## src/rtl/pdp8_iot_pkg.sv

```systemverilog
// Shared PDP-8 IOT definitions: device codes and the teleprinter FSM state encoding.
package pdp8_iot_pkg;

  localparam logic [2:0] DEV_KBD = 3'b011;
  localparam logic [2:0] DEV_TTY = 3'b100;

  typedef enum logic [1:0] {
    IDLE  = 2'd0,
    START = 2'd1,
    DATA  = 2'd2,
    STOP  = 2'd3
  } tty_state_t;

endpackage

```

## src/rtl/baud_gen.sv

```systemverilog
// Bit-period timer: down-counts CLKS_PER_BIT cycles while run is high and pulses bit_tick
// on the last cycle of each period; restart reloads so the next period is a full one.
module baud_gen #(
  parameter int CLKS_PER_BIT = 868
) (
  input  logic clk,
  input  logic reset_n,
  input  logic restart,
  input  logic run,
  output logic bit_tick
);

  localparam logic [15:0] RELOAD = 16'(CLKS_PER_BIT - 1);

  logic [15:0] cnt;

  always_ff @(posedge clk or negedge reset_n) begin
    if (!reset_n) begin
      cnt <= 16'd0;
    end else if (restart) begin
      cnt <= RELOAD;
    end else if (run) begin
      if (cnt == 16'd0) begin
        cnt <= RELOAD;
      end else begin
        cnt <= cnt - 16'd1;
      end
    end
  end

  assign bit_tick = run && (cnt == 16'd0);

endmodule

```

## src/rtl/tty_printer.sv

```systemverilog
// PDP-8 teleprinter (device 4): latches a character on a load strobe and sends it 8N1 on txd.
// The printer flag (ready) is set when the stop bit ends and cleared by the clear strobe.
module tty_printer
  import pdp8_iot_pkg::*;
#(
  parameter int CLKS_PER_BIT = 868
) (
  input  logic       clk,
  input  logic       reset_n,
  input  logic       load,
  input  logic       clear,
  input  logic [7:0] dataout,
  output logic       ready,
  output logic       clearacc,
  output logic [7:0] datain,
  output logic       busy,
  output logic       txd
);

  tty_state_t state;
  tty_state_t state_next;

  logic       load_q;
  logic       clear_q;
  logic       load_edge;
  logic       clear_edge;
  logic [7:0] shreg;
  logic [2:0] bit_idx;
  logic       bit_tick;
  logic       start_frame;
  logic       frame_done;

  assign load_edge  = load  && !load_q;
  assign clear_edge = clear && !clear_q;

  assign clearacc = 1'b0;
  assign datain   = 8'h00;

  baud_gen #(
    .CLKS_PER_BIT(CLKS_PER_BIT)
  ) u_baud_gen (
    .clk     (clk),
    .reset_n (reset_n),
    .restart (start_frame),
    .run     (busy),
    .bit_tick(bit_tick)
  );

  always_ff @(posedge clk or negedge reset_n) begin
    if (!reset_n) begin
      state   <= IDLE;
      load_q  <= 1'b0;
      clear_q <= 1'b0;
    end else begin
      state   <= state_next;
      load_q  <= load;
      clear_q <= clear;
    end
  end

  // Load edges outside IDLE fall through untouched, so a busy printer drops the character.
  always_comb begin
    state_next  = state;
    start_frame = 1'b0;
    frame_done  = 1'b0;
    case (state)
      IDLE: begin
        if (load_edge) begin
          state_next  = START;
          start_frame = 1'b1;
        end
      end
      START: begin
        if (bit_tick) state_next = DATA;
      end
      DATA: begin
        if (bit_tick && (bit_idx == 3'd7)) state_next = STOP;
      end
      STOP: begin
        if (bit_tick) begin
          state_next = IDLE;
          frame_done = 1'b1;
        end
      end
      default: state_next = IDLE;
    endcase
  end

  always_comb begin
    txd  = 1'b1;
    busy = 1'b1;
    case (state)
      IDLE:    busy = 1'b0;
      START:   txd  = 1'b0;
      DATA:    txd  = shreg[0];
      STOP:    txd  = 1'b1;
      default: busy = 1'b0;
    endcase
  end

  always_ff @(posedge clk or negedge reset_n) begin
    if (!reset_n) begin
      shreg   <= 8'h00;
      bit_idx <= 3'd0;
    end else if (start_frame) begin
      shreg <= dataout;
    end else if ((state == DATA) && bit_tick) begin
      shreg   <= {1'b0, shreg[7:1]};
      bit_idx <= bit_idx + 3'd1;
    end
  end

  // Set has priority so a clear landing on the completion cycle cannot lose the flag.
  always_ff @(posedge clk or negedge reset_n) begin
    if (!reset_n) begin
      ready <= 1'b0;
    end else if (frame_done) begin
      ready <= 1'b1;
    end else if (clear_edge) begin
      ready <= 1'b0;
    end
  end

endmodule

```

## config.mk

```make
export PLATFORM = ihp-sg13g2
export DESIGN_NAME = tty_printer
export DESIGN_NICKNAME = d
export VERILOG_FILES = /design/src/rtl/pdp8_iot_pkg.sv /design/src/rtl/baud_gen.sv /design/src/rtl/tty_printer.sv
export SDC_FILE = /design/constraint.sdc
export NUM_CORES = 1
export LEC_CHECK = 0
export BUFFER_PORTS_ARGS = -buffer_cell sg13g2_buf_2
export CAP_MARGIN = 15
export CORE_UTILIZATION = 53
export CTS_BUF_LIST = sg13g2_buf_4
export DETAILED_ROUTE_END_ITERATION = 8
export PLACE_DENSITY = 0.79
export SYNTH_ARGS = -nofsm -noshare
export SYNTH_HDL_FRONTEND = slang
export SYNTH_SLANG_ARGS = --single-unit
```

## constraint.sdc

```tcl
create_clock -name clk -period 1.13 [get_ports clk]
set_input_delay 0.113 -clock clk [delete_from_list [all_inputs] [get_ports clk]]
set_output_delay 0.113 -clock clk [all_outputs]
set_load 0.1 [all_outputs]
```

## ihp-sg13g2_excerpts/config.mk

```make
# Some lines of ihp-sg13g2/config.mk
# A value set with ?= is a default, which the design's own settings replace.
export DONT_USE_CELLS += \
sg13g2_lgcp_1 \
sg13g2_sighold \
sg13g2_slgcp_1 \
sg13g2_dfrbp_2
export CORE_MARGIN ?= 17.5
export PLACE_DENSITY ?= 0.65
export MIN_ROUTING_LAYER    ?= Metal2
export MAX_ROUTING_LAYER    ?= Metal5
```

## ihp-sg13g2_excerpts/tech.lef

```lef
# Some lines of ihp-sg13g2/lef/sg13g2_tech.lef
LAYER Metal2
  TYPE ROUTING ;
  DIRECTION VERTICAL ;
  PITCH 0.48 ;
  WIDTH 0.20 ;
END Metal2
LAYER Metal3
  TYPE ROUTING ;
  DIRECTION HORIZONTAL ;
  PITCH 0.42 ;
  WIDTH 0.20 ;
END Metal3
LAYER Metal4
  TYPE ROUTING ;
  DIRECTION VERTICAL ;
  PITCH 0.48 ;
  WIDTH 0.20 ;
END Metal4
LAYER Metal5
  TYPE ROUTING ;
  DIRECTION HORIZONTAL ;
  PITCH 0.42 ;
  WIDTH 0.20 ;
END Metal5
# Some lines of ihp-sg13g2/lef/sg13g2_stdcell.lef
SITE CoreSite
  CLASS CORE ;
  SIZE 0.48 BY 3.78 ;
END CoreSite
```

## ihp-sg13g2_excerpts/setRC.tcl

```tcl
# Some lines of ihp-sg13g2/setRC.tcl
# kohm/um and pF/um, for estimates until the routed wires are extracted.
set_layer_rc -layer Metal2 -resistance 2.53519E-03 -capacitance 1.69121E-04
set_layer_rc -layer Metal3 -resistance 1.54329E-03 -capacitance 1.82832E-04
set_layer_rc -layer Metal4 -resistance 6.31424E-04 -capacitance 1.66454E-04
set_layer_rc -layer Metal5 -resistance 6.84051E-04 -capacitance 8.57431E-05
set_wire_rc -signal -resistance 2.07259E-03 -capacitance 1.73072E-04
set_wire_rc -clock -resistance 2.48603E-03 -capacitance 1.44812E-04
```

## ihp-sg13g2_excerpts/cells.lib

```liberty
/* An excerpt, not the whole library; the values are those that the flow read. It holds, for a
   selection of cell families, the type with the most total area after synthesis of run 1. Some
   cells of the worst setup path after layout of run 1 are included. Delay tables are given for some
   arcs of that path. Where several tables fit an arc's edges, the slowest sets its delay; tables
   that set no delay on this path are left out. Further tables are examples, with their first few
   index points only. Other cells, attributes and tables are omitted. */
/* ihp-sg13g2/lib/sg13g2_stdcell_typ_1p20V_25C.lib */
library (sg13g2_stdcell_typ_1p20V_25C) {
  delay_model : table_lookup;
  capacitive_load_unit (1,pf);
  leakage_power_unit : "1pW";
  time_unit : "1ns";
  voltage_unit : "1V";
  nom_temperature : 25;
  nom_voltage : 1.2;
  operating_conditions (sg13g2_stdcell_typ_1p20V_25C) {
    process : 1;
    temperature : 25;
    voltage : 1.2;
  }
  lu_table_template (TIMING_DELAY_7x7ds1) {
    variable_1 : input_net_transition;
    variable_2 : total_output_net_capacitance;
  }
  power_lut_template (passive_POWER_7x1ds1) {
    variable_1 : input_transition_time;
  }
  cell (sg13g2_a21oi_1) {
    area : 9.072;
    cell_leakage_power : 114.477;
    pin (Y) {
      direction : "output";
      function : "!((A1*A2)+B1)";
    }
    pin (A1) {
      direction : "input";
      capacitance : 0.00301392;
      rise_capacitance : 0.00298592;
      fall_capacitance : 0.00304192;
    }
    pin (A2) {
      direction : "input";
      capacitance : 0.00304949;
      rise_capacitance : 0.00309582;
      fall_capacitance : 0.00300316;
    }
    pin (B1) {
      direction : "input";
      capacitance : 0.00287829;
      rise_capacitance : 0.0029488;
      fall_capacitance : 0.00280779;
    }
  }
  cell (sg13g2_a22oi_1) {
    area : 10.8486;
    pin (Y) {
      direction : "output";
      function : "!((A1*A2)+(B1*B2))";
      timing () {
        related_pin : "B2";
        timing_sense : negative_unate;
        timing_type : combinational;
        when : "(A1 * !A2)";
        cell_rise (TIMING_DELAY_7x7ds1) {
          index_1 ("0.0186, 0.0966, 0.174, 0.3294, 0.6408, 1.263, 2.5074");
          index_2 ("0.001, 0.0234, 0.039, 0.0648, 0.108, 0.18, 0.3");
          values ( \
            "0.0488768, 0.181292, 0.271338, 0.41983, 0.66821, 1.08206, 1.77091", \
            "0.0767183, 0.216653, 0.307048, 0.455959, 0.704842, 1.11851, 1.80894", \
            "0.0944001, 0.250369, 0.341671, 0.49049, 0.739276, 1.15394, 1.84245", \
            "0.118289, 0.310258, 0.410019, 0.563008, 0.81227, 1.22599, 1.91567", \
            "0.150558, 0.4019, 0.523683, 0.69707, 0.958837, 1.37604, 2.06512", \
            "0.191179, 0.527392, 0.684325, 0.902302, 1.20882, 1.66016, 2.35871", \
            "0.240286, 0.68933, 0.902984, 1.18863, 1.58235, 2.12844, 2.91052" \
          );
        }
      }
    }
    pin (A1) {
      direction : "input";
      capacitance : 0.00310361;
      rise_capacitance : 0.00308057;
      fall_capacitance : 0.00312665;
    }
    pin (A2) {
      direction : "input";
      capacitance : 0.00309569;
      rise_capacitance : 0.00314706;
      fall_capacitance : 0.00304433;
    }
    pin (B1) {
      direction : "input";
      capacitance : 0.00303787;
      rise_capacitance : 0.00317505;
      fall_capacitance : 0.0029007;
    }
    pin (B2) {
      direction : "input";
      capacitance : 0.00301539;
      rise_capacitance : 0.00307879;
      fall_capacitance : 0.002952;
    }
  }
  cell (sg13g2_and2_1) {
    area : 9.072;
    cell_leakage_power : 137.61;
    pin (X) {
      direction : "output";
      function : "(A*B)";
    }
    pin (A) {
      direction : "input";
      capacitance : 0.00254256;
      rise_capacitance : 0.00254437;
      fall_capacitance : 0.00254074;
    }
    pin (B) {
      direction : "input";
      capacitance : 0.00253612;
      rise_capacitance : 0.0025895;
      fall_capacitance : 0.00248274;
    }
  }
  cell (sg13g2_buf_1) {
    area : 7.2576;
    cell_leakage_power : 110.317;
    pin (X) {
      direction : "output";
      function : "A";
    }
    pin (A) {
      direction : "input";
      capacitance : 0.00226339;
      rise_capacitance : 0.00229273;
      fall_capacitance : 0.00223405;
    }
  }
  cell (sg13g2_buf_2) {
    area : 9.072;
    pin (X) {
      direction : "output";
      function : "A";
      timing () {
        related_pin : "A";
        timing_sense : positive_unate;
        timing_type : combinational;
        cell_rise (TIMING_DELAY_7x7ds1) {
          index_1 ("0.0186, 0.0966, 0.174, 0.3294, 0.6408, 1.263, 2.5074");
          index_2 ("0.001, 0.0468, 0.078, 0.1296, 0.216, 0.36, 0.6");
          values ( \
            "0.0560683, 0.126202, 0.169967, 0.241918, 0.362315, 0.562233, 0.895548", \
            "0.0935084, 0.164723, 0.20844, 0.280341, 0.400506, 0.601202, 0.934418", \
            "0.117733, 0.190429, 0.234213, 0.306203, 0.42641, 0.626761, 0.960431", \
            "0.152792, 0.229717, 0.272788, 0.344359, 0.46425, 0.664215, 0.997503", \
            "0.200937, 0.287749, 0.330368, 0.401223, 0.520785, 0.719891, 1.05289", \
            "0.26609, 0.368462, 0.411913, 0.48229, 0.601108, 0.800279, 1.13212", \
            "0.354724, 0.48041, 0.528316, 0.600564, 0.719995, 0.917843, 1.24889" \
          );
        }
      }
    }
    pin (A) {
      direction : "input";
      capacitance : 0.00261926;
      rise_capacitance : 0.002663;
      fall_capacitance : 0.00257552;
    }
  }
  cell (sg13g2_dfrbpq_1) {
    area : 48.9888;
    cell_leakage_power : 510.516;
    pin (Q) {
      direction : "output";
      function : "IQ";
    }
    pin (CLK) {
      direction : "input";
      capacitance : 0.00276968;
      rise_capacitance : 0.00296935;
      fall_capacitance : 0.00253673;
      internal_power () {
        rise_power (passive_POWER_7x1ds1) {
          index_1 ("0.0186, 0.0966");
          values ( \
            "0.0110468, 0.0106605" \
          );
        }
      }
    }
    pin (D) {
      direction : "input";
      capacitance : 0.00141962;
      rise_capacitance : 0.00140953;
      fall_capacitance : 0.00142972;
    }
    pin (RESET_B) {
      direction : "input";
      capacitance : 0.00508666;
      rise_capacitance : 0.00509659;
      fall_capacitance : 0.00507838;
    }
    ff (IQ,IQN) {
      clear : "RESET_B'";
      clocked_on : "CLK";
      next_state : "D";
    }
  }
  cell (sg13g2_dfrbpq_2) {
    area : 50.8032;
    pin (Q) {
      direction : "output";
      function : "IQ";
      timing () {
        related_pin : "CLK";
        timing_sense : non_unate;
        timing_type : rising_edge;
        cell_fall (TIMING_DELAY_7x7ds1) {
          index_1 ("0.0186, 0.0966, 0.174, 0.3294, 0.6408, 1.263, 2.5074");
          index_2 ("0.001, 0.0468, 0.078, 0.1296, 0.216, 0.36, 0.6");
          values ( \
            "0.166796, 0.229169, 0.264228, 0.321604, 0.417295, 0.576601, 0.841756", \
            "0.204373, 0.266674, 0.301771, 0.359087, 0.454836, 0.614001, 0.879566", \
            "0.229688, 0.291984, 0.327085, 0.384473, 0.480137, 0.639458, 0.904642", \
            "0.266348, 0.328652, 0.363775, 0.42114, 0.516847, 0.676008, 0.941281", \
            "0.317347, 0.379652, 0.414753, 0.472102, 0.567793, 0.727, 0.992259", \
            "0.386113, 0.448498, 0.483598, 0.540978, 0.636648, 0.795895, 1.06114", \
            "0.47277, 0.535037, 0.570129, 0.627507, 0.723248, 0.882508, 1.14765" \
          );
        }
      }
    }
    pin (CLK) {
      direction : "input";
      capacitance : 0.00277906;
      rise_capacitance : 0.00297907;
      fall_capacitance : 0.00254571;
    }
    pin (D) {
      direction : "input";
      capacitance : 0.00142328;
      rise_capacitance : 0.00141333;
      fall_capacitance : 0.00143324;
    }
    pin (RESET_B) {
      direction : "input";
      capacitance : 0.00513072;
      rise_capacitance : 0.00514108;
      fall_capacitance : 0.00512209;
    }
    ff (IQ,IQN) {
      clear : "RESET_B'";
      clocked_on : "CLK";
      next_state : "D";
    }
  }
  cell (sg13g2_o21ai_1) {
    area : 9.072;
    cell_leakage_power : 126.64;
    pin (Y) {
      direction : "output";
      function : "!((A1+A2)*B1)";
    }
    pin (A1) {
      direction : "input";
      capacitance : 0.00337155;
      rise_capacitance : 0.00346418;
      fall_capacitance : 0.00327892;
    }
    pin (A2) {
      direction : "input";
      capacitance : 0.0033406;
      rise_capacitance : 0.00352754;
      fall_capacitance : 0.00315366;
    }
    pin (B1) {
      direction : "input";
      capacitance : 0.00320963;
      rise_capacitance : 0.00329962;
      fall_capacitance : 0.00311964;
    }
  }
}
```

-- Word-level counts from Yosys, hierarchy flattened
Index checks and enable logic that the tools add are counted.
- $add $sub $neg: 2
- equal/unequal tests: 9
- muxes and demuxes: 18
- bitwise logic cells: 1
- reductions and logical operators: 13
- operators by type and width (operator ; count):
    $mux 16 ; 3
    $logic_not 16->1 ; 1
    $mux 8 ; 2
    $sub 16x1->16 const B ; 1
    $ne 2x2->1 const B ; 5
    $mux 2 ; 4
    $pmux 2 s4 ; 1
    $mux 1 ; 7
    $logic_and 1x1->1 ; 5
    $eq 2x2->1 const B ; 2
    $reduce_and 4->1 ; 1
    $reduce_bool 2->1 ; 2
    $add 3x1->3 const B ; 1
    $eq 3x3->1 const B ; 1
    $eq 2x1->1 const B ; 1
    $logic_not 1->1 ; 2
    $logic_not 2->1 ; 1
    $pmux 1 s2 ; 1
    $reduce_and 2->1 ; 1
    $not 1->1 ; 1
- bits in registers: 32
- output and inout bits: 12

-- Longest topological paths before layout
Gate-level depths: netlist of run 1.
- depth after elaboration: 6
- depth in mapped cells: 6
- depth with buffers taken out: 5

-- Modules after synthesis
From an unflattened synthesis of run 1, not the netlist that was laid out.
- cell total of the unflattened synthesis: 181
- area, all modules: 3120.7 µm²
- modules (own cells, without submodules) (module ; times used ; cells each ; area an instance (µm²) ; seq. area each (µm²)):
    tty_printer ; 1 ; 94 ; 1565.8 ; 783.8
    baud_gen ; 1 ; 87 ; 1554.9 ; 783.8

-- Least setup slack after synthesis of run 1
Ideal clock, no wire load.
- path type: reg2reg
- from: register state[1]
- to: register u_baud_gen.cnt[9]
- setup time: 0.123 ns
- data arrival time: 1.156 ns
- setup slack: -0.150 ns
- stages on the path, launching flop included: 7
- period minus slack after synthesis: 1.280 ns
- cell sequence: dfrbpq_1 nor2_1 inv_1 buf_1 nand4_1 o21ai_1 o21ai_1
- word-level cells in the longest chain between the ends: 3
- RTL lines (item ; line ; source):
    start: declaration ; tty_printer.sv:20 ; tty_state_t state;
    start signal: assignment ; tty_printer.sv:55 ; state <= state_next;
    $logic_not 2->1 (*) ; tty_printer.sv:66, tty_printer.sv:92 ;
    $mux 1 ; tty_printer.sv:66 ; case (state)
    $ne 2x2->1 (no line) or $mux 16 (tied branches) ; n/a ;
    end signal: assignment ; baud_gen.sv:26 ; cnt <= cnt - 16'd1;
    end: declaration ; baud_gen.sv:15 ; logic [15:0] cnt;
Mark *: on every way between the ends. The rest lies on a longest branch, timed or not.
A chain may end at the register's enable or synchronous reset.

-- Final worst setup path of run 1
- from: register u_baud_gen.cnt[3]
- to: register state[0]
- word-level cells in the longest chain between the ends: 5
- RTL lines (item ; line ; source):
    $logic_not 16->1 (*) ; baud_gen.sv:31 ; assign bit_tick = run && (cnt == 16'd0);
    $logic_and 1x1->1 (*) ; baud_gen.sv:31 ;
    $logic_and 1x1->1 ; tty_printer.sv:77 ; if (bit_tick && (bit_idx == 3'd7)) state_next = STOP;
    $ne 2x2->1 (no line) ; n/a ;
    $reduce_and 4->1 (no line) (*) ; n/a ;
Marks and branches as above.

-- Cells and area after synthesis of run 1, for the excerpt's cell types
- instances and area (cell ; count ; area of all instances (µm²)):
    dfrbpq_1 ; 32 ; 1567.6
    o21ai_1 ; 26 ; 235.9
    a21oi_1 ; 12 ; 108.9
    buf_1 ; 15 ; 108.9
    a22oi_1 ; 10 ; 108.5
    and2_1 ; 10 ; 90.7
    buf_2 ; 1 ; 9.1
    other types (24) ; 84 ; 874.5
    all cells ; 190 ; 3104.1

-- Worst setup path after layout of run 1, arc by arc
With extracted wires. A load is pins plus wire; the timer also models wire resistance, so a delay can differ from the table's value at that load.
- path type: reg2reg
- launch clock arrival: 0.2134 ns
- arc by arc (cell ; timing arc ; edge in and out ; wire delay to the input (ns) ; slew at the input (ns) ; fanout ; load capacitance (pF) ; arc delay (ns) ; output arrival (ns)):
    dfrbpq_2 ; CLK -> Q ; rise -> fall ; 0.0000 ; 0.0346 ; 2 ; 0.0112 ; 0.1883 ; 0.4016
    nor4_2 ; A -> Y ; fall -> rise ; 0.0001 ; 0.0306 ; 1 ; 0.0051 ; 0.1400 ; 0.5417
    buf_2 ; A -> X ; rise -> rise ; 0.0000 ; 0.1057 ; 5 ; 0.0298 ; 0.1409 ; 0.6826
    and4_2 ; A -> X ; rise -> rise ; 0.0005 ; 0.0717 ; 5 ; 0.0326 ; 0.2325 ; 0.9157
    buf_8 ; A -> X ; rise -> rise ; 0.0003 ; 0.1018 ; 3 ; 0.0209 ; 0.1032 ; 1.0192
    nand4_1 ; C -> Y ; rise -> fall ; 0.0003 ; 0.0274 ; 1 ; 0.0036 ; 0.1032 ; 1.1227
    a22oi_1 ; B2 -> Y ; fall -> rise ; 0.0000 ; 0.0866 ; 1 ; 0.0058 ; 0.1032 ; 1.2258
- data arrival time: 1.2259 ns
- required time: 1.2122 ns
- setup slack: -0.0137 ns

==> flow_summary.ini, run 1 <==
[clocking]
clockBufferDepth = 2
cts_sinks = 32
insertion_delay_ps = 220
cts_tree = built
numCtsBuffers = 9
cts-root-buf = buf_4
path_clk_slew_ps = 40
htree_num_levels = 3

[cells_and_area]
layout.nets = 265
syn2layout_area_growth_pct = 21.1
antenna_cells = 0
ff_latch_area_mm2 = 0.00157
finish.utilization_pct = 69.0
multiInputGateArea_mm2 = 0.00132
n_fill_cell = 258
finalNonFillerCells = 251
drive_gt1_share_pct = 19.5

[logic_synthesis]
yosysUniqueCellTypes = 31
synthMuxAreaShare_pct = 1.17
ys_warn_count = 1
syn_area_per_cell_um2 = 16.3
synth_comb_area_leader = simple AND/OR/NAND/NOR gates
synth_xor_area_share_pct = 2.81
syn-cell-area_mm2 = 0.00310
ys_seq_area_share_pct = 50.5
ys_ff_latch = 32
synthFlopType = dfrbpq_1
synth_compound_area_share_pct = 17.5
synth-simple-area-share_pct = 19.5
syn_inst = 190

[worst_setup_path]
worstPathRequired_ps = 1210
r2r_start = u_baud_gen.cnt[3]
path_class = reg -> reg
endpoint_kind = register
reg2reg_to = state[0]
crit_arrival_ps = 1230
setup.worst_path.start_class = register
rrSetupSlack_ps = -10
reg2regPathDepth = 6
worstPathMaxFanout = 5

[power]
switching_power_mw = 0.338
p_int_mw = 1.80
p_per_area_mw_per_mm2 = 568
vdd_ir_drop_max_mv = 4.23
swShare_pct = 15.9
clockPowerShare_pct = 25.1
combPwrFrac_pct = 5.2
power_leakage_nw = 129
power_frac_seq_pct = 69.7

[hold_path]
hold_class = in -> reg
holdPathStages = 3
hold_start = dataout[7]
whs_endpoint = shreg[7]

[global_route]
grt_usage_pct = 6.46
grt_max_degree = 9
grt_pass1_vias = 1541
antenna_found_initial = 0
grt_first_pass_wirelength_um = 8850
grt-ovfl-total = 0

[sta]
finalHoldViolCount = 0
setup_violations = 1
tightest_slew_ps = 222
fmax_mhz = 874
rsz0062_at_grt = true
drv_fanout = 0
period_share_pct = 101
fin_skew_ps = 2.33
fin_setup_tns_ps = -13.7
period_needed_ps = 1140
drv_slew = 0
relSlewSlack_pct = 91.2
finalWorstSetupSlack_ps = -13.7

[drt]
via_count = 1565
wl_um = 5580
vias_per_cell = 6.24
ant_nets = 0
first_pass_iters = 4
wire_per_inst_um = 22.2
route.detailed.drc = 0
drt_iter0_drc = 129

[flow_run]
maxCapViolations = 0

[status]
status = finished, violations left
failed_checks = negative setup slack

[place]
gp_congestion = 0.499
dp_hpwl_um = 4170
post-place-cells = 234
place.port_buffers = 14

[die]
core_area_mm2 = 0.00545
start_util_pct = 57.0
die_area_mm2 = 0.0124
nWellTaps = 0
die_w_um = 112
die_y_um = 112
fp-row-count = 19
ios = 24
==> logic make-up after synthesis <==
group / count (synthesis)
flops: 32
xor+xnor: 6
buf+inv: 31
mux: 2
other cells: 1
compound gates: 55
simple gates: 63
==> metal layers <==
layer	wire, um	global-route usage (%)	part of all wire (%)
Metal3	2350	9.60	42
Metal5	0	0	0
Metal2	2930	16.9	52
Metal4	299	0.271	5.4
==> how the worst max path moves through the flow <==
stage                               to  slack, ps          startpoint  cells after the start
detailed placement            shreg[4]        -60  u_baud_gen.cnt[12]                      5
global placement            bit_idx[0]          3  u_baud_gen.cnt[12]                      5
finish                        state[0]        -10   u_baud_gen.cnt[3]                      6
floorplan                     state[0]         50   u_baud_gen.cnt[6]                      6
CTS                 u_baud_gen.cnt[14]        0.7   u_baud_gen.cnt[6]                      5
global route                  state[0]        -80   u_baud_gen.cnt[3]                      6
==> worst max-delay path, stage by stage (launching register included) <==
cell and delay [ps]:
dfrbpq_2 190, nor4_2 140, buf_2 140, and4_2 230, buf_8 100, nand4_1 100, a22oi_1 100
==> sequential cells by signal, summed over array words and instances, names as in the netlist <==
| name | flops |
|---|---|
| u_baud_gen.cnt | 16 |
| ready | 1 |
| load_q | 1 |
| shreg | 8 |
| clear_q | 1 |
| bit_idx | 3 |
| state | 2 |
==> area by class of cell <==
class	instances	share of cell area, %
Sequential cell	32	41.8
Tie cell	9	1.74
Clock buffer	9	3.47
Timing Repair Buffer	62	15.9
Inverter	13	1.93
Multi-Input combinational cell	126	35.1
==> synthesized netlist by cell type (2+ instances only) <==
cell type	instances	area share [%]
a21o_1	7	2.9
o21ai_1	26	7.6
dfrbpq_1	32	51
nand4_1	8	2.8
nor2_1	10	2.3
nand3_1	3	0.88
nor2b_1	2	0.58
nor3_1	6	1.8
a21oi_1	12	3.5
nor4_1	3	1.1
nor4_2	2	1.4
buf_1	15	3.5
a22oi_1	10	3.5
inv_1	13	2.3
mux2_1	2	1.2
nand2_1	9	2.1
xnor2_1	5	2.3
nand2b_1	3	0.88
and2_1	10	2.9
==> per-stage QoR <==
step,worst slack [ps],cell area (um2),power (mW),hold slack [ps]
2_1_floorplan,48.1,3170,1.58,145
3_3_place_gp,3.33,3420,1.60,211
3_5_place_dp,-60.1,3420,1.61,215
4_1_cts,0.652,3620,2.14,61.1
5_1_grt,-81.2,3760,2.20,51.2
6_report,-13.7,3760,2.13,66.0
==> repair_timing <==
item                                    4_1_cts  5_1_grt
setup buffers                                 1        6
hold buffers                                  2        0
gates resized for setup                       5       18
pin swaps                                     1        9
endpoints found under the setup margin       19       26
endpoints found under the hold margin         2        0
==> cells in the final DEF (no fill, tap or decap), drive strengths merged <==
cell type | synthesis | routed
buf | 18 | 69
dfrbpq | 32 | 32
o21ai | 26 | 26
inv | 13 | 13
a21oi | 12 | 12
nor2 | 11 | 11
and2 | 10 | 10
a22oi | 10 | 10
tielo | 1 | 9
nand2 | 9 | 9
nand4 | 8 | 8
a21o | 7 | 7
nor3 | 6 | 6
xnor2 | 5 | 5
nor4 | 5 | 5
nand2b | 3 | 3
nand3 | 3 | 3
nor2b | 2 | 2
mux2 | 2 | 2
dlygate4sd3 | 0 | 2
and4 | 1 | 1
or4 | 1 | 1
or2 | 1 | 1
or3 | 1 | 1
and3 | 1 | 1
nand3b | 1 | 1
xor2 | 1 | 1
==> power by group through the flow <==
stage | clock network, mW | registers, mW | logic (mW)
floorplan | 0 | 1.50 | 0.0761
global placement | 0 | 1.50 | 0.102
detailed placement | 0 | 1.50 | 0.105
CTS | 0.544 | 1.49 | 0.110
global route | 0.593 | 1.49 | 0.117
finish | 0.536 | 1.49 | 0.110
No activity file was read; power rests on OpenSTA's default activity.
==> inputs of run 2 (changes only) <==
--- a/config.mk
+++ b/config.mk
@@ -9,8 +9,9 @@
 export CAP_MARGIN = 15
 export CORE_UTILIZATION = 53
 export CTS_BUF_LIST = sg13g2_buf_4
+export CTS_CLUSTER_SIZE = 7
 export DETAILED_ROUTE_END_ITERATION = 8
-export PLACE_DENSITY = 0.79
+export PLACE_DENSITY = 0.8
 export SYNTH_ARGS = -nofsm -noshare
 export SYNTH_HDL_FRONTEND = slang
 export SYNTH_SLANG_ARGS = --single-unit
==> flow_summary.ini, run 2 (same netlist as run 1, synthesis figures left out) <==
[sta]
period_share_pct = 97.3
finalHoldViolCount = 0
rsz0062_at_grt = true
period_needed_ps = 1100
fmax_mhz = 909
tightest_slew_ps = 218
finalHoldWorstSlack_ps = 69.8
drv_slew = 0
fin_skew_ps = 5.71
drv_fanout = 0
relSlewSlack_pct = 91.3
setup_violations = 0

[cells_and_area]
ff_latch_area_mm2 = 0.00157
final_common_cell = dfrbpq_1
n_fill_cell = 268
largestRegisters = u_baud_gen.cnt x16, shreg x8, bit_idx x3
largest_register = u_baud_gen.cnt
multiInputGateArea_mm2 = 0.00131
antenna_cells = 0
final_area_mm2 = 0.00369
layout.nets = 261
most-common-layout-cells = dfrbpq_1 (29), buf_1 (27), o21ai_1 (26)
largest_reg_flops = 16
syn2layout_area_growth_pct = 18.8
drive_gt1_share_pct = 21.1

[global_route]
grt-ovfl-total = 0
grt_max_degree = 9
grt_pass1_vias = 1495
grt_usage_pct = 6.51
grt_first_pass_wirelength_um = 8960
antenna_found_initial = 0

[drt]
wl_um = 5510
route.detailed.drc = 0
ant_nets = 0
metal3_length_um = 2290
drt-metal2-wl_um = 2860
vias_per_cell = 6.19
drt_iter0_drc = 109
wire_per_inst_um = 22.3
via_count = 1530
routed-wl-metal4_um = 342
first_pass_iters = 4

[power]
power_leakage_nw = 131
p_per_area_mw_per_mm2 = 579
clockPowerShare_pct = 25.1
vdd_ir_drop_max_mv = 4.50
p_int_mw = 1.80
switching_power_mw = 0.339
swShare_pct = 15.9
power_frac_seq_pct = 69.7
combPwrFrac_pct = 5.2

[clocking]
cts_tree = built
clockBufferDepth = 2
numCtsBuffers = 9
cts-root-buf = buf_4
cts_sinks = 32
path_clk_slew_ps = 40
insertion_delay_ps = 220
htree_num_levels = 3

[worst_setup_path]
path_delay_family = simple AND/OR/NAND/NOR gates
crit_arrival_ps = 1190
path_cells = nor4_2 -> buf_2 -> and4_2 -> buf_1 -> nand3_1 -> xnor2_1
setup.worst_path.start_class = register
r2r_start = u_baud_gen.cnt[3]
cpPeakStageDelay_ps = 220
path_class = reg -> reg
worstPathRequired_ps = 1220
endpoint_kind = register
reg2regPathDepth = 6
path_buf_inv = 2
worstPathMaxFanout = 5
reg2reg_to = bit_idx[1]
rrSetupSlack_ps = 30
slowest_stage = and4_2

[die]
start_util_pct = 57.0
core_area_mm2 = 0.00545
ios = 24
die_w_um = 112
die_y_um = 112
fp-row-count = 19
die_area_mm2 = 0.0124
nWellTaps = 0

[hold_path]
holdPathStages = 3
hold_class = in -> reg
whs_endpoint = shreg[3]
hold_start = dataout[3]

[flow_run]
maxCapViolations = 0

[place]
gp_congestion = 0.538
dp_hpwl_um = 4020
detailed_place.area_mm2 = 0.00338
place.port_buffers = 14

[status]
status = completed
## run 2: how the worst max path moves through the flow
stage	endpoint	depth (start not counted)	startpoint	slack, ps
final	bit_idx[1]	6	u_baud_gen.cnt[3]	30
after global placement	state[0]	5	u_baud_gen.cnt[12]	-30
after global routing	state[0]	6	u_baud_gen.cnt[3]	-50
after CTS	u_baud_gen.cnt[7]	7	u_baud_gen.cnt[3]	7
after detailed placement	state[0]	5	u_baud_gen.cnt[12]	-100
after floorplan	state[0]	6	u_baud_gen.cnt[6]	50
## run 2: worst min-delay path: cells and delay by family
family	cells	cell delay, ps
buffers and inverters	2	90
AOI/OAI and AO/OA	1	50
## run 2: through the flow
stage	utilization, %	worst slack (ps)	total power, mW	std cells	setup TNS, ps
2_1_floorplan	-	48.1	1.58	198	0
3_3_place_gp	62.1	-27.3	1.60	230	-45.7
3_5_place_dp	62.1	-95.7	1.61	230	-1030
4_1_cts	66.1	6.69	2.15	244	0
5_1_grt	67.7	-49.2	2.20	247	-433
6_report	67.7	30.2	2.13	247	0
## run 2: per-layer routing
layer	global-route usage, %	vias up	share of wire, %
Metal5	0	-	0.25
Metal4	0.0774	2	6.2
Metal1	-	789	-
Metal3	9.60	60	42
Metal2	17.3	679	52
## run 2: final cells by class
type	count	share of cell area, %
flip-flops and latches	32	42.7
multi-input cells	126	35.6
repair buffers	58	14.4
clock buffers	9	3.54
inverters	13	1.97
tie cells	9	1.77
## run 2: power groups by stage
stage / clock (mW) / sequential, mW / combinational (mW)
finish: 0.536 / 1.49 / 0.110
global route: 0.594 / 1.49 / 0.117
CTS: 0.550 / 1.49 / 0.109
detailed placement: 0 / 1.50 / 0.105
global placement: 0 / 1.50 / 0.103
floorplan: 0 / 1.50 / 0.0761
## run 2: what timing repair did
action	in CTS	in global routing
resized for setup	3	17
hold endpoints to repair	2	0
pin swaps	3	12
endpoints found under the setup margin	22	24
hold buffers	2	0
setup buffers	3	3
==> inputs of run 3 (changes only) <==
--- a/config.mk
+++ b/config.mk
@@ -5,13 +5,14 @@
 export SDC_FILE = /design/constraint.sdc
 export NUM_CORES = 1
 export LEC_CHECK = 0
-export BUFFER_PORTS_ARGS = -buffer_cell sg13g2_buf_2
+export BUFFER_PORTS_ARGS = -buffer_cell sg13g2_buf_1
 export CAP_MARGIN = 15
-export CORE_UTILIZATION = 53
+export CORE_MARGIN = 35
+export CORE_UTILIZATION = 24
 export CTS_BUF_LIST = sg13g2_buf_4
 export CTS_CLUSTER_SIZE = 7
 export DETAILED_ROUTE_END_ITERATION = 8
-export PLACE_DENSITY = 0.8
+export PLACE_DENSITY = 0.42
 export SYNTH_ARGS = -nofsm -noshare
 export SYNTH_HDL_FRONTEND = slang
 export SYNTH_SLANG_ARGS = --single-unit
==> flow_summary.ini, run 3 (same netlist as run 1, synthesis figures left out) <==
[clocking]
clockBufferDepth = 2
cts-root-buf = buf_4
path_clk_slew_ps = 40
cts_tree = built
cts_sinks = 32
insertion_delay_ps = 220
numCtsBuffers = 9
htree_num_levels = 3

[sta]
tightest_slew_ps = 440
rsz0062_at_grt = true
fin_skew_ps = 3.67
period_share_pct = 104
finalHoldWorstSlack_ps = 40.5
period_needed_ps = 1170
setup_violations = 2
drv_fanout = 0
finalHoldViolCount = 0
fmax_mhz = 852
drv_slew = 0
finalWorstSetupSlack_ps = -43.3
relSlewSlack_pct = 82.4

[die]
core_area_mm2 = 0.0124
ios = 24
die_y_um = 184
fp-row-count = 29
nWellTaps = 0
start_util_pct = 25.0
die_area_mm2 = 0.0338
die_w_um = 184

[drt]
vias_per_cell = 5.80
wire_per_inst_um = 24.4
route.detailed.drc = 0
wl_um = 6260
drt_iter0_drc = 61
first_pass_iters = 4
metal3_length_um = 3050
drt-metal2-wl_um = 3160
routed-wl-metal4_um = 49
ant_nets = 0
via_count = 1485

[place]
dp_hpwl_um = 4760
detailed_place.area_mm2 = 0.00347
place.port_buffers = 14
post-place-cells = 238
gp_congestion = 0.488

[status]
failed_checks = negative setup slack
status = finished, violations left

[hold_path]
hold_class = in -> reg
hold_start = dataout[7]
holdPathStages = 3
whs_endpoint = shreg[7]

[global_route]
grt-ovfl-total = 0
grt_max_degree = 9
antenna_found_initial = 0
grt.busiest_layer = Metal2
grtUsagemetal2_pct = 5.84
grt_usage_pct = 2.60
grt_first_pass_wirelength_um = 9700
grt_use_metal4_pct = 0
grt_pass1_vias = 1643
grt_util_metal3_pct = 4.65

[worst_setup_path]
r2r_start = u_baud_gen.cnt[2]
path_cells = nor4_2 -> buf_1 -> nand4_1 -> buf_1 -> nor3_2 -> mux2_1
worstPathRequired_ps = 1240
cpPeakStageDelay_ps = 230
crit_arrival_ps = 1280
worstPathMaxFanout = 4
path_class = reg -> reg
reg2regPathDepth = 6
endpoint_kind = register
path_buf_inv = 2
path_delay_family = simple AND/OR/NAND/NOR gates
slowest_stage = nor4_2
crit_path_start = u_baud_gen.cnt[2]
rrSetupSlack_ps = -40
timing.critical_path.mode_cell = buf_1
reg2reg_to = u_baud_gen.cnt[13]
setup.worst_path.start_class = register

[cells_and_area]
final_area_mm2 = 0.00379
antenna_cells = 0
largest_register = u_baud_gen.cnt
multiInputGateArea_mm2 = 0.00132
ff_latch_area_mm2 = 0.00157
final_common_cell = buf_1
drive_gt1_share_pct = 18.0
largestRegisters = u_baud_gen.cnt x16, shreg x8, bit_idx x3
largest_reg_flops = 16
most-common-layout-cells = buf_1 (44), dfrbpq_1 (30), o21ai_1 (26)
layout.nets = 270
n_fill_cell = 854
finalNonFillerCells = 256
finish.utilization_pct = 30.5
syn2layout_area_growth_pct = 22.2

[power]
p_per_area_mw_per_mm2 = 567
power_mw = 2.15
power_leakage_nw = 552
vdd_ir_drop_max_mv = 9.35

[flow_run]
maxCapViolations = 0
-- run 3: changes by cell type in the layout (fill, tap and decap cells not counted), sizes merged --
| cell | before | now |
|---|---|---|
| buf | 65 | 74 |
-- run 3: stage by stage --
stage | setup TNS, ps | worst slack, ps
2_1_floorplan | 0 | 48.1
3_3_place_gp | -892 | -78.0
3_5_place_dp | -241 | -37.3
4_1_cts | -96.5 | -23.6
5_1_grt | -1200 | -106
6_report | -61.1 | -43.3
-- run 3: what timing repair did --
| item | 4_1_cts | 5_1_grt |
|---|---|---|
| hold buffers | 2 | 0 |
| hold endpoints to repair | 2 | 0 |
| pin swaps | 4 | 14 |
| gates resized for setup | 6 | 19 |
| endpoints found under the setup margin | 17 | 28 |
| setup buffers | 4 | 5 |
-- run 3: worst max-delay path by stage --
stage                               to  slack [ps]  depth (start not counted)
floorplan                     state[0]          50                          6
global placement              shreg[7]         -80                          6
detailed placement            shreg[5]         -40                          6
CTS                           shreg[5]         -20                          6
global route                  shreg[7]        -110                          6
finish              u_baud_gen.cnt[13]         -40                          6
-- run 3: metal layers --
layer | share of wire [%] | vias up
Metal1 | - | 807
Metal3 | 49 | 16
Metal5 | 0 | -
Metal4 | 0.78 | 0
Metal2 | 50 | 662
-- run 3: power by group --
part / internal, mW / switching [mW]
logic: 0.0197 / 0.0866
registers: 1.48 / 0.00540
clock network: 0.290 / 0.265
-- run 3: worst min-delay path, delay by kind of cell --
| family | cells | cell delay, ps |
|---|---|---|
| buffers and inverters | 1 | 50 |
| AO/OA/AOI/OAI | 1 | 40 |
| AND/OR/NAND/NOR | 1 | 30 |
-- run 3: cell type report --
cell class              instances  share of cell area (%)
inverters                      13                    1.91
multi-input cells             126                    34.9
clock buffers                   9                    3.44
flip-flops and latches         32                    41.4
repair buffers                 67                    16.6
tie cells                       9                    1.72
